==> src/rtl/alarm_unit.sv <==
// Alarm unit: stores an editable BCD alarm time, rings on a time match,
// supports a limited number of snoozes and drives a pulsed 500 Hz buzzer.
module alarm_unit #(
  parameter int RING_SECS   = 60,
  parameter int SNOOZE_SECS = 300,
  parameter int MAX_SNOOZE  = 3
) (
  input  logic       clk_1khz,
  input  logic       clr,
  input  logic       tick_1hz,
  input  logic [1:0] clock_hour_h,
  input  logic [3:0] clock_hour_l,
  input  logic [2:0] clock_min_h,
  input  logic [3:0] clock_min_l,
  input  logic [2:0] clock_sec_h,
  input  logic [3:0] clock_sec_l,
  input  logic       alarm_en,
  input  logic       set_mode,
  input  logic       pos_step,
  input  logic       inc,
  input  logic       stop,
  input  logic       snooze,
  output logic [1:0] alarm_hour_h,
  output logic [3:0] alarm_hour_l,
  output logic [2:0] alarm_min_h,
  output logic [3:0] alarm_min_l,
  output logic [1:0] edit_pos,
  output logic       ringing,
  output logic       snoozing,
  output logic       beep
);

  localparam int RW = $clog2(RING_SECS + 1);
  localparam int SW = $clog2(SNOOZE_SECS + 1);
  localparam int NW = $clog2(MAX_SNOOZE + 1);

  localparam logic [RW-1:0] RING_LAST = RW'(RING_SECS - 1);
  localparam logic [SW-1:0] SNZ_LAST  = SW'(SNOOZE_SECS - 1);
  localparam logic [NW-1:0] SNZ_MAX   = NW'(MAX_SNOOZE);
  localparam logic [9:0]    MS_MAX    = 10'd999;

  typedef enum logic [1:0] {IDLE, RING, SNOOZE} state_t;

  state_t        state;
  logic [RW-1:0] ring_cnt;
  logic [SW-1:0] snz_cnt;
  logic [NW-1:0] snz_num;
  logic [9:0]    ms_cnt;
  logic          time_match;
  logic          beep_win;

  // Millisecond phase counter that parks at its top value until the next tick
  function automatic logic [9:0] sat_inc_ms(input logic [9:0] v);
    return (v >= MS_MAX) ? MS_MAX : v + 10'd1;
  endfunction

  // Alarm fires only on the seconds update that lands on hh:mm:00
  assign time_match = (clock_hour_h == alarm_hour_h) && (clock_hour_l == alarm_hour_l) &&
                      (clock_min_h == alarm_min_h) && (clock_min_l == alarm_min_l) &&
                      (clock_sec_h == 3'd0) && (clock_sec_l == 4'd0);

  // Three 100 ms bursts at the start of each second
  assign beep_win = (ms_cnt < 10'd100) ||
                    ((ms_cnt >= 10'd200) && (ms_cnt < 10'd300)) ||
                    ((ms_cnt >= 10'd400) && (ms_cnt < 10'd500));

  // Alarm time editing: one digit at a time, no carries between digits
  always_ff @(posedge clk_1khz or posedge clr) begin
    if (clr) begin
      alarm_hour_h <= 2'd0;
      alarm_hour_l <= 4'd7;
      alarm_min_h  <= 3'd0;
      alarm_min_l  <= 4'd0;
      edit_pos     <= 2'd0;
    end else if (set_mode) begin
      if (pos_step) edit_pos <= edit_pos + 2'd1;
      if (inc) begin
        case (edit_pos)
          2'd0: alarm_min_l <= (alarm_min_l >= 4'd9) ? 4'd0 : alarm_min_l + 4'd1;
          2'd1: alarm_min_h <= (alarm_min_h >= 3'd5) ? 3'd0 : alarm_min_h + 3'd1;
          2'd2: begin
            if (((alarm_hour_h == 2'd2) && (alarm_hour_l >= 4'd3)) || (alarm_hour_l >= 4'd9))
              alarm_hour_l <= 4'd0;
            else
              alarm_hour_l <= alarm_hour_l + 4'd1;
          end
          default: begin
            if (alarm_hour_h >= 2'd2) begin
              alarm_hour_h <= 2'd0;
            end else begin
              alarm_hour_h <= alarm_hour_h + 2'd1;
              // Entering the 20s must not leave an hour above 23
              if ((alarm_hour_h == 2'd1) && (alarm_hour_l > 4'd3)) alarm_hour_l <= 4'd0;
            end
          end
        endcase
      end
    end
  end

  // Alarm state machine with its second counters and registered indicators
  always_ff @(posedge clk_1khz or posedge clr) begin
    if (clr) begin
      state    <= IDLE;
      ring_cnt <= '0;
      snz_cnt  <= '0;
      snz_num  <= '0;
      ringing  <= 1'b0;
      snoozing <= 1'b0;
    end else if (!alarm_en || set_mode) begin
      state    <= IDLE;
      ringing  <= 1'b0;
      snoozing <= 1'b0;
    end else begin
      case (state)
        IDLE: begin
          if (tick_1hz && time_match) begin
            state    <= RING;
            ring_cnt <= '0;
            snz_num  <= '0;
            ringing  <= 1'b1;
            snoozing <= 1'b0;
          end
        end
        RING: begin
          if (stop) begin
            state   <= IDLE;
            ringing <= 1'b0;
          end else if (snooze && (snz_num < SNZ_MAX)) begin
            state    <= SNOOZE;
            snz_num  <= snz_num + NW'(1);
            snz_cnt  <= '0;
            ringing  <= 1'b0;
            snoozing <= 1'b1;
          end else if (tick_1hz) begin
            if (ring_cnt == RING_LAST) begin
              state   <= IDLE;
              ringing <= 1'b0;
            end else begin
              ring_cnt <= ring_cnt + RW'(1);
            end
          end
        end
        SNOOZE: begin
          if (stop) begin
            state    <= IDLE;
            snoozing <= 1'b0;
          end else if (tick_1hz) begin
            if (snz_cnt == SNZ_LAST) begin
              state    <= RING;
              ring_cnt <= '0;
              ringing  <= 1'b1;
              snoozing <= 1'b0;
            end else begin
              snz_cnt <= snz_cnt + SW'(1);
            end
          end
        end
        default: begin
          state    <= IDLE;
          ringing  <= 1'b0;
          snoozing <= 1'b0;
        end
      endcase
    end
  end

  // Beep phase counter and 500 Hz buzzer toggle during ring bursts
  always_ff @(posedge clk_1khz or posedge clr) begin
    if (clr) begin
      ms_cnt <= 10'd0;
      beep   <= 1'b0;
    end else begin
      ms_cnt <= tick_1hz ? 10'd0 : sat_inc_ms(ms_cnt);
      beep   <= ((state == RING) && beep_win) ? ~beep : 1'b0;
    end
  end

endmodule

==> config.mk <==
export PLATFORM = ihp-sg13g2
export DESIGN_NAME = alarm_unit
export DESIGN_NICKNAME = d
export VERILOG_FILES = /design/src/rtl/alarm_unit.sv
export SDC_FILE = /design/constraint.sdc
export NUM_CORES = 1
export LEC_CHECK = 0
export BUFFER_PORTS_ARGS = -buffer_cell sg13g2_buf_4
export CORE_ASPECT_RATIO = 1.1
export CORE_MARGIN = 22
export CORE_UTILIZATION = 43
export DETAILED_ROUTE_END_ITERATION = 8
export GPL_TIMING_DRIVEN = 0
export PLACE_DENSITY_LB_ADDON = 0.25
export SLEW_MARGIN = 20
export SYNTH_ARGS = -nofsm -noshare
export SYNTH_HDL_FRONTEND = slang
export SYNTH_SLANG_ARGS = --single-unit
==> constraint.sdc <==
create_clock -name clk_1khz -period 1.53 [get_ports clk_1khz]
set_clock_uncertainty 0.2 [all_clocks]
set_input_delay 0.2295 -clock clk_1khz [delete_from_list [all_inputs] [get_ports clk_1khz]]
set_output_delay 0.2295 -clock clk_1khz [all_outputs]
set_load 0.1 [all_outputs]
==> metrics.yaml, run 1 <==
grt_max_degree: 9
route.metal3.wl_um: 3900
top_level_ports: 47
fanout_violations: 0
maxUsedRoutingLayer: "Metal5"
grt_pass1_wl_um: 15800
coreArea_um2: 11300
p_leak_nw: 350
die-area_um2: 23100
dpl_cell_area_um2: 5790
wire_per_inst_um: 24.0
yosysTopAreaCell: "dfrbpq_1"
path_clk_slew_ns: 0.05
tapCellCount: 0
ys_top_cells_by_area: "dfrbpq_1 46%, o21ai_1 6.7%, a21oi_1 6.0%, xor2_1 3.8%, nand2_1 3.5%"
yosysMostFrequentCell: "dfrbpq_1"
crit_fanout: 6
hold_viol: 0
antennaDiodeCount: 0
design_area_um2: 6200
synthDistinctLibCells: 33
fin_crit_ns: 1.49
fin_crit_sh: 0.972
utilization: 0.550
synth_top_area_share: 0.460
crit_type: "reg -> reg"
drcViolationCount: 0
grt_pass1_vias: 2537
synth_commonest_cells: "47 x dfrbpq_1, 37 x o21ai_1, 33 x a21oi_1, 24 x nand2_1, 23 x inv_1"
die_y_um: 157
synth-seq-cells: 47
track_usage: 0.0613
fin_tns_setup_ns: 0
dp_hpwl_um: 7510
ys_seq_area_frac: 0.460
place_inst: 382
ir_worst_vdd_uv: 7350
regArea_um2: 2330
max_freq_mhz: 672
outcome: "complete, no violations"
max-clock-path-buffers: 2
cap_violations: 0
nNetsFinal: 443
relSlewSlack: 0.889
first_iter_violations: 183
grt_remaining_overflow: 0
cts_tree: "built"
wl_metal2_um: 5810
syn_avg_cell_area_um2: 15.5
tightest_slew_ns: 0.279
wirelength_um: 10100
vias: 2580
holdCritPathClass: "in -> reg"
firstDrtPassIters: 4
row_count: 29
ys_warn_count: 1
hold_ws_ns: 0.0226
wl_metal4_um: 329
stdcell_count: 419
root_buffer: "buf_4"
powerDensity_nw_per_um2: 652
antenna_found_initial: 0
maxSlewViolCount: 0
hold_depth: 3
nFillCells: 642
drive_gt1_frac: 0.227
initial_core_util: 0.444
cp.required_ns: 1.45
vias_per_cell: 6.16
dp_slack_ns: -0.179
syn_area_um2: 5000
syn_to_final_growth_pct: 23.9
synth_nets: 351
multi_input_area_um2: 2510
cts_sinks: 47
drtAntennaViolNets: 0
setup_slack_ns: 0.0429
arrival_ns: 1.40
synth_top_flop_cell: "dfrbpq_1"
cts_inserted_buffers: 9
clk_latency_ns: 0.24
rsz0062_at_grt: "yes"
cts_max_level: 3
reg2reg_depth: 8
synthCells: 322
finalPower_mw: 4.04
gp_congestion: 0.509
final-setup-viol-count: 0
die_x_um: 147
crit_path_end_kind: "flip-flop"
place.port_buffers: 46
cp-start-kind: "flip-flop"
-- path summary, 6_finish.rpt --
check,from,to,slack [ns]
max,alarm_hour_l[1]$_DFFE_PP1P_,ring_cnt[4]$_DFFE_PP0P_,0.04
min,set_mode,edit_pos[1]$_DFFE_PP0P_,0.02
max reg2reg,alarm_hour_l[1]$_DFFE_PP1P_,ring_cnt[4]$_DFFE_PP0P_,0.04
min reg2reg,edit_pos[0]$_DFFE_PP0P_,edit_pos[0]$_DFFE_PP0P_,0.09
max in group asynchronous,clr,ms_cnt[4]$_DFF_PP0_,0.64
min in group asynchronous,clr,state[1]$_DFFE_PP0P_,0.16
-- critical path, cell delays in order (launching register included) --
cell and delay, ns:
dfrbpq_2 0.22, xor2_1 0.11, nand4_1 0.20, nor4_2 0.13
buf_2 0.13, nand3_1 0.12, a21oi_2 0.11, buf_8 0.10
a21oi_2 0.05
-- report_power, final --
group | internal [mW] | switching (mW) | total [mW]
registers | 1.93 | 0.179 | 2.11
logic | 0.441 | 0.944 | 1.39
clock network | 0.262 | 0.286 | 0.549
-- state kept, by name (all words and copies together), names as in the netlist, 3 cells and up --
name / cells
ring_cnt: 6
snz_cnt: 9
alarm_min_l: 4
alarm_hour_l: 4
alarm_min_h: 3
ms_cnt: 10
-- per-layer routing --
layer	track usage	up-vias
Metal5	0	-
Metal4	0.00434	2
Metal3	0.0847	53
Metal2	0.168	1166
Metal1	-	1359
-- placed cells by master, fill, tap and decap left out, types with 4 or more instances in the layout --
cell type	count
a22oi_1	7
buf_1	39
nor4_2	4
a21o_1	6
or3_1	5
inv_1	23
nand3b_1	5
or2_1	6
buf_4	57
a21oi_1	30
nand3_1	13
nand2_1	22
dfrbpq_2	14
dfrbpq_1	33
o21ai_1	37
xor2_1	13
and2_1	4
nor2_1	21
nor3_1	15
nand2b_1	8
nand4_1	11
xnor2_1	11
a21oi_2	4
-- cell type report --
class	instances	share of cell area
Sequential cell	47	0.376
Timing Repair Buffer	82	0.157
Inverter	25	0.0228
Clock inverter	1	0.000878
Clock buffer	15	0.0281
Multi-Input combinational cell	244	0.406
Buffer	5	0.00966
-- timing repair --
action,in CTS,in global routing
hold endpoints to repair,2,0
gates cloned,0,0
setup endpoints to repair,17,16
resized for setup,7,7
hold buffers,2,0
pin swaps,13,20
setup buffers,13,8
-- cell families (layout without fill, tap and decap cells) --
group | count (synthesis) | in the layout | share of synthesized area
muxes | 1 | 1 | 0.00363
DFF | 47 | 47 | 0.460
AOI/OAI and AO/OA | 84 | 84 | 0.160
buffers and inverters | 31 | 128 | 0.0446
xor gates and xnor gates | 24 | 24 | 0.0697
and+or+nand+nor | 135 | 135 | 0.261
No activity file was read; power rests on OpenSTA's default activity.
==> run 2: changes to the inputs <==
--- a/config.mk
+++ b/config.mk
@@ -8,7 +8,7 @@
 export BUFFER_PORTS_ARGS = -buffer_cell sg13g2_buf_4
 export CORE_ASPECT_RATIO = 1.1
 export CORE_MARGIN = 22
-export CORE_UTILIZATION = 43
+export CORE_UTILIZATION = 23
 export DETAILED_ROUTE_END_ITERATION = 8
 export GPL_TIMING_DRIVEN = 0
 export PLACE_DENSITY_LB_ADDON = 0.25
==> metrics.yaml, run 2 (same netlist as run 1, synthesis figures left out) <==
outcome: "complete, no violations"
grt_pass1_vias: 2533
dp_slack_ns: -0.146
crit_fanout: 6
timing.rr.start: "alarm_hour_l[2]$_DFFE_PP1P_"
wirelength_um: 10400
max-clock-path-buffers: 2
gp_congestion: 0.487
root_buffer: "buf_8"
tapCellCount: 0
nFillCells: 1465
syn_to_final_growth_pct: 25.8
cts_sinks: 47
cts_max_level: 3
cts_tree: "built"
top_regs: "ms_cnt x10, snz_cnt x9, ring_cnt x6"
p_leak_nw: 956
row_count: 40
firstDrtPassIters: 4
hp-start: "pos_step"
final_cell_mix: "48 x buf_4, 40 x buf_1, 37 x o21ai_1, 32 x dfrbpq_1, 30 x a21oi_1"
dp_hpwl_um: 7900
drcViolationCount: 0
cp-start-kind: "flip-flop"
final-setup-viol-count: 0
rsz0062_at_grt: "yes"
grt_max_degree: 9
nNetsFinal: 445
arrival_ns: 1.38
track_usage: 0.0394
die_x_um: 185
final_common_cell: "buf_4"
antennaDiodeCount: 0
setup_slack_ns: 0.00397
wire_per_inst_um: 24.6
holdCritPathClass: "in -> reg"
clk_latency_ns: 0.18
grt_remaining_overflow: 0
vias: 2499
cp.required_ns: 1.39
hold_buffers: 0
ir_worst_vdd_uv: 8330
hold_ws_ns: 0.0388
initial_core_util: 0.236
crit_type: "reg -> reg"
hold_viol: 0
max_freq_mhz: 655
path_clk_slew_ns: 0.03
cap_violations: 0
fin_crit_sh: 0.997
powerDensity_nw_per_um2: 689
largest_reg_flops: 10
rrSetupSlack_ns: 0.004
drive_gt1_frac: 0.230
r2r_end: "alarm_hour_l[2]$_DFFE_PP1P_"
utilization: 0.297
reg2reg_depth: 8
holdPathEnd: "edit_pos[0]$_DFFE_PP0P_"
fin_crit_ns: 1.53
antenna_found_initial: 0
coreArea_um2: 21200
top_level_ports: 47
die-area_um2: 36700
maxSlewViolCount: 0
grt_pass1_wl_um: 16400
hold_depth: 3
first_iter_violations: 97
crit_path_end_kind: "flip-flop"
fanout_violations: 0
regMostFlops: "ms_cnt"
die_y_um: 199
vias_per_cell: 5.94
place.port_buffers: 46
cts_inserted_buffers: 9
tightest_slew_ns: 0.285
relSlewSlack: 0.886
drtAntennaViolNets: 0
## run 2: cell count changes in the layout (fill, tap and decap cells not counted)
cell	before	now
inv_1	23	24
inv_2	3	2
dfrbpq_2	14	15
buf_2	2	4
buf_4	57	48
buf_1	39	40
nand2_1	22	23
nand2_2	2	1
dfrbpq_1	33	32
buf_8	2	12
dlygate4sd3_1	2	0
## run 2: worst max-delay path, cell delays in order (launching register included)
cell and delay (ns):
dfrbpq_1 0.18, buf_8 0.07, buf_1 0.11, nor2b_1 0.11, o21ai_1 0.10, nand4_1 0.20, or4_1 0.26, o21ai_1 0.11
o21ai_1 0.06
## run 2: metrics by stage
| stage | setup TNS (ns) | power [mW] | area, um2 | instances |
|---|---|---|---|---|
| floorplan | 0 | 3.08 | 5020 | 322 |
| global placement | -19.40 | 3.48 | 5690 | 368 |
| detailed placement | -1.55 | 3.50 | 5780 | 381 |
| CTS | -0.00130 | 4.35 | 6130 | 407 |
| global route | -0.548 | 4.52 | 6290 | 421 |
| finish | 0 | 4.33 | 6290 | 421 |
## run 2: timing repair
item	in CTS	in global routing
endpoints found under the setup margin	16	19
pin swaps	9	16
gates resized for setup	5	8
setup buffers	10	14
## run 2: power by group
part           switching [mW]  internal, mW
registers               0.174          1.94
clock network           0.328         0.479
logic                   0.958         0.458
total                    1.46          2.87
## run 2: worst max-delay path by stage
| stage | depth (start not counted) | to | slack (ns) | startpoint |
|---|---|---|---|---|
| finish | 8 | alarm_hour_l[2]$_DFFE_PP1P_ | 0.004 | alarm_hour_l[2]$_DFFE_PP1P_ |
| global route | 8 | alarm_hour_l[2]$_DFFE_PP1P_ | -0.09 | alarm_hour_l[2]$_DFFE_PP1P_ |
| CTS | 6 | ring_cnt[3]$_DFFE_PP0P_ | -0.001 | alarm_hour_h[1]$_DFFE_PP0P_ |
| detailed placement | 9 | snz_cnt[4]$_DFFE_PP0P_ | -0.15 | state[1]$_DFFE_PP0P_ |
| global placement | 2 | snz_cnt[4]$_DFFE_PP0P_ | -0.40 | clr |
| floorplan | 6 | alarm_hour_l[2]$_DFFE_PP1P_ | 0.02 | alarm_hour_h[1]$_DFFE_PP0P_ |
## run 2: layout make-up
type | instances | area, um2 | share of cell area
multi-input combinational | 244 | 2510 | 0.399
clock inverter | 1 | 5.44 | 0.000865
timing repair buffer | 83 | 967 | 0.154
inverter | 25 | 140 | 0.0222
buffer | 6 | 83.5 | 0.0133
clock buffer | 15 | 256 | 0.0407
sequential | 47 | 2330 | 0.370
## run 2: routing by layer
layer   vias up  wire length, um  track usage
Metal5        -                0            0
Metal4        0              119            0
Metal3       33             3980       0.0561
Metal2     1094             6260        0.107
Metal1     1372                -            -
==> run 3: changes to the inputs <==
--- a/config.mk
+++ b/config.mk
@@ -11,6 +11,7 @@
 export CORE_UTILIZATION = 23
 export DETAILED_ROUTE_END_ITERATION = 8
 export GPL_TIMING_DRIVEN = 0
+export MAX_ROUTING_LAYER = Metal4
 export PLACE_DENSITY_LB_ADDON = 0.25
 export SLEW_MARGIN = 20
 export SYNTH_ARGS = -nofsm -noshare
==> metrics.yaml, run 3 (same netlist as run 1, synthesis figures left out) <==
holdCritPathClass: "in -> reg"
place.port_buffers: 46
syn_to_final_growth_pct: 25.8
nNetsFinal: 445
vias_per_cell: 5.97
reg2reg_depth: 8
fin_crit_sh: 0.992
antennaDiodeCount: 0
rrSetupSlack_ns: 0.01
largest_reg_flops: 10
arrival_ns: 1.37
cts_tree: "built"
powerDensity_nw_per_um2: 689
wire_per_inst_um: 24.7
outcome: "complete, no violations"
rsz0062_at_grt: "yes"
cts_max_level: 3
firstDrtPassIters: 4
row_count: 40
drtAntennaViolNets: 0
vias: 2512
place_inst: 381
cp-start-kind: "flip-flop"
tightest_slew_ns: 0.309
path_clk_slew_ns: 0.03
top_level_ports: 47
fin_crit_ns: 1.52
first_iter_violations: 81
p_leak_nw: 956
r2r_end: "alarm_hour_l[2]$_DFFE_PP1P_"
hp-start: "pos_step"
relSlewSlack: 0.877
crit_type: "reg -> reg"
root_buffer: "buf_8"
grt_remaining_overflow: 0
coreArea_um2: 21200
cp.required_ns: 1.39
grt_max_degree: 9
crit_fanout: 6
max_freq_mhz: 659
final_cell_mix: "48 x buf_4, 40 x buf_1, 37 x o21ai_1, 32 x dfrbpq_1, 30 x a21oi_1"
die-area_um2: 36700
drcViolationCount: 0
gp_congestion: 0.601
dp_hpwl_um: 7900
die_x_um: 185
tapCellCount: 0
hold_depth: 3
grt_pass1_vias: 2543
top_regs: "ms_cnt x10, snz_cnt x9, ring_cnt x6"
die_y_um: 199
clk_latency_ns: 0.18
cts_sinks: 47
max-clock-path-buffers: 2
hold_viol: 0
crit_path_end_kind: "flip-flop"
cts_inserted_buffers: 9
ir_worst_vdd_uv: 8360
track_usage: 0.0549
grt_pass1_wl_um: 16400
regMostFlops: "ms_cnt"
hold_buffers: 0
drive_gt1_frac: 0.230
antenna_found_initial: 0
timing.rr.start: "alarm_hour_l[2]$_DFFE_PP1P_"
cap_violations: 0
holdPathEnd: "edit_pos[0]$_DFFE_PP0P_"
stdcell_count: 421
final-setup-viol-count: 0
final_common_cell: "buf_4"
maxSlewViolCount: 0
wirelength_um: 10400
finalPower_mw: 4.34
fanout_violations: 0
initial_core_util: 0.236
[run 3: cell counts in the layout (fill, tap and decap cells not counted)]
Identical to the previous run, type by type.
[run 3: worst max path at each step]
stage	start	end	slack (ns)	depth (start not counted)
final	alarm_hour_l[2]$_DFFE_PP1P_	alarm_hour_l[2]$_DFFE_PP1P_	0.01	8
after global routing	alarm_hour_l[2]$_DFFE_PP1P_	alarm_hour_l[2]$_DFFE_PP1P_	-0.09	8
after CTS	alarm_hour_h[1]$_DFFE_PP0P_	ring_cnt[3]$_DFFE_PP0P_	-0.001	6
after detailed placement	state[1]$_DFFE_PP0P_	snz_cnt[4]$_DFFE_PP0P_	-0.15	9
after global placement	clr	snz_cnt[4]$_DFFE_PP0P_	-0.40	2
after floorplan	alarm_hour_h[1]$_DFFE_PP0P_	alarm_hour_l[2]$_DFFE_PP1P_	0.02	6
[run 3: worst max-delay path: stages, from the launching register on]
cell	delay [ns]
dfrbpq_1	0.18
buf_8	0.07
buf_1	0.11
nor2b_1	0.10
o21ai_1	0.11
nand4_1	0.20
or4_1	0.26
o21ai_1	0.11
o21ai_1	0.06
[run 3: area by class of cell]
| class | count | area, um2 |
|---|---|---|
| Fill cell | 1465 | 14900 |
| Timing Repair Buffer | 83 | 967 |
| Clock inverter | 1 | 5.44 |
| Buffer | 6 | 83.5 |
| Inverter | 25 | 140 |
| Clock buffer | 15 | 256 |
| Multi-Input combinational cell | 244 | 2510 |
| Sequential cell | 47 | 2330 |
[run 3: what timing repair did]
item	4_1_cts	5_1_grt
endpoints found under the setup margin	16	19
setup buffers	10	14
gates resized for setup	5	8
pin swaps	9	16
gates cloned	0	0
hold endpoints to repair	0	0
[run 3: stage by stage]
step	utilization	instance area, um2	setup slack (ns)	hold slack [ns]	TNS (ns)
2_1_floorplan	-	5020	0.0227	0.0777	0
3_3_place_gp	0.268	5690	-0.403	0.0983	-19.40
3_5_place_dp	0.273	5780	-0.146	0.0932	-1.55
4_1_cts	0.289	6130	-0.00130	0.0245	-0.00130
5_1_grt	0.297	6290	-0.0873	0.0330	-0.542
6_report	0.297	6290	0.0118	0.0385	0
[run 3: layer usage]
metal,routed length [um],global-route usage,vias to the layer above,share of wire
Metal1,-,-,1373,-
Metal2,6270,0.109,1105,0.60
Metal3,3990,0.0560,34,0.38
Metal4,118,0,0,0.011
Metal5,0,-,-,0
[run 3: power breakdown]
| group | internal (mW) | switching [mW] |
|---|---|---|
| clock | 0.479 | 0.329 |
| combinational | 0.458 | 0.959 |
| sequential | 1.94 | 0.174 |
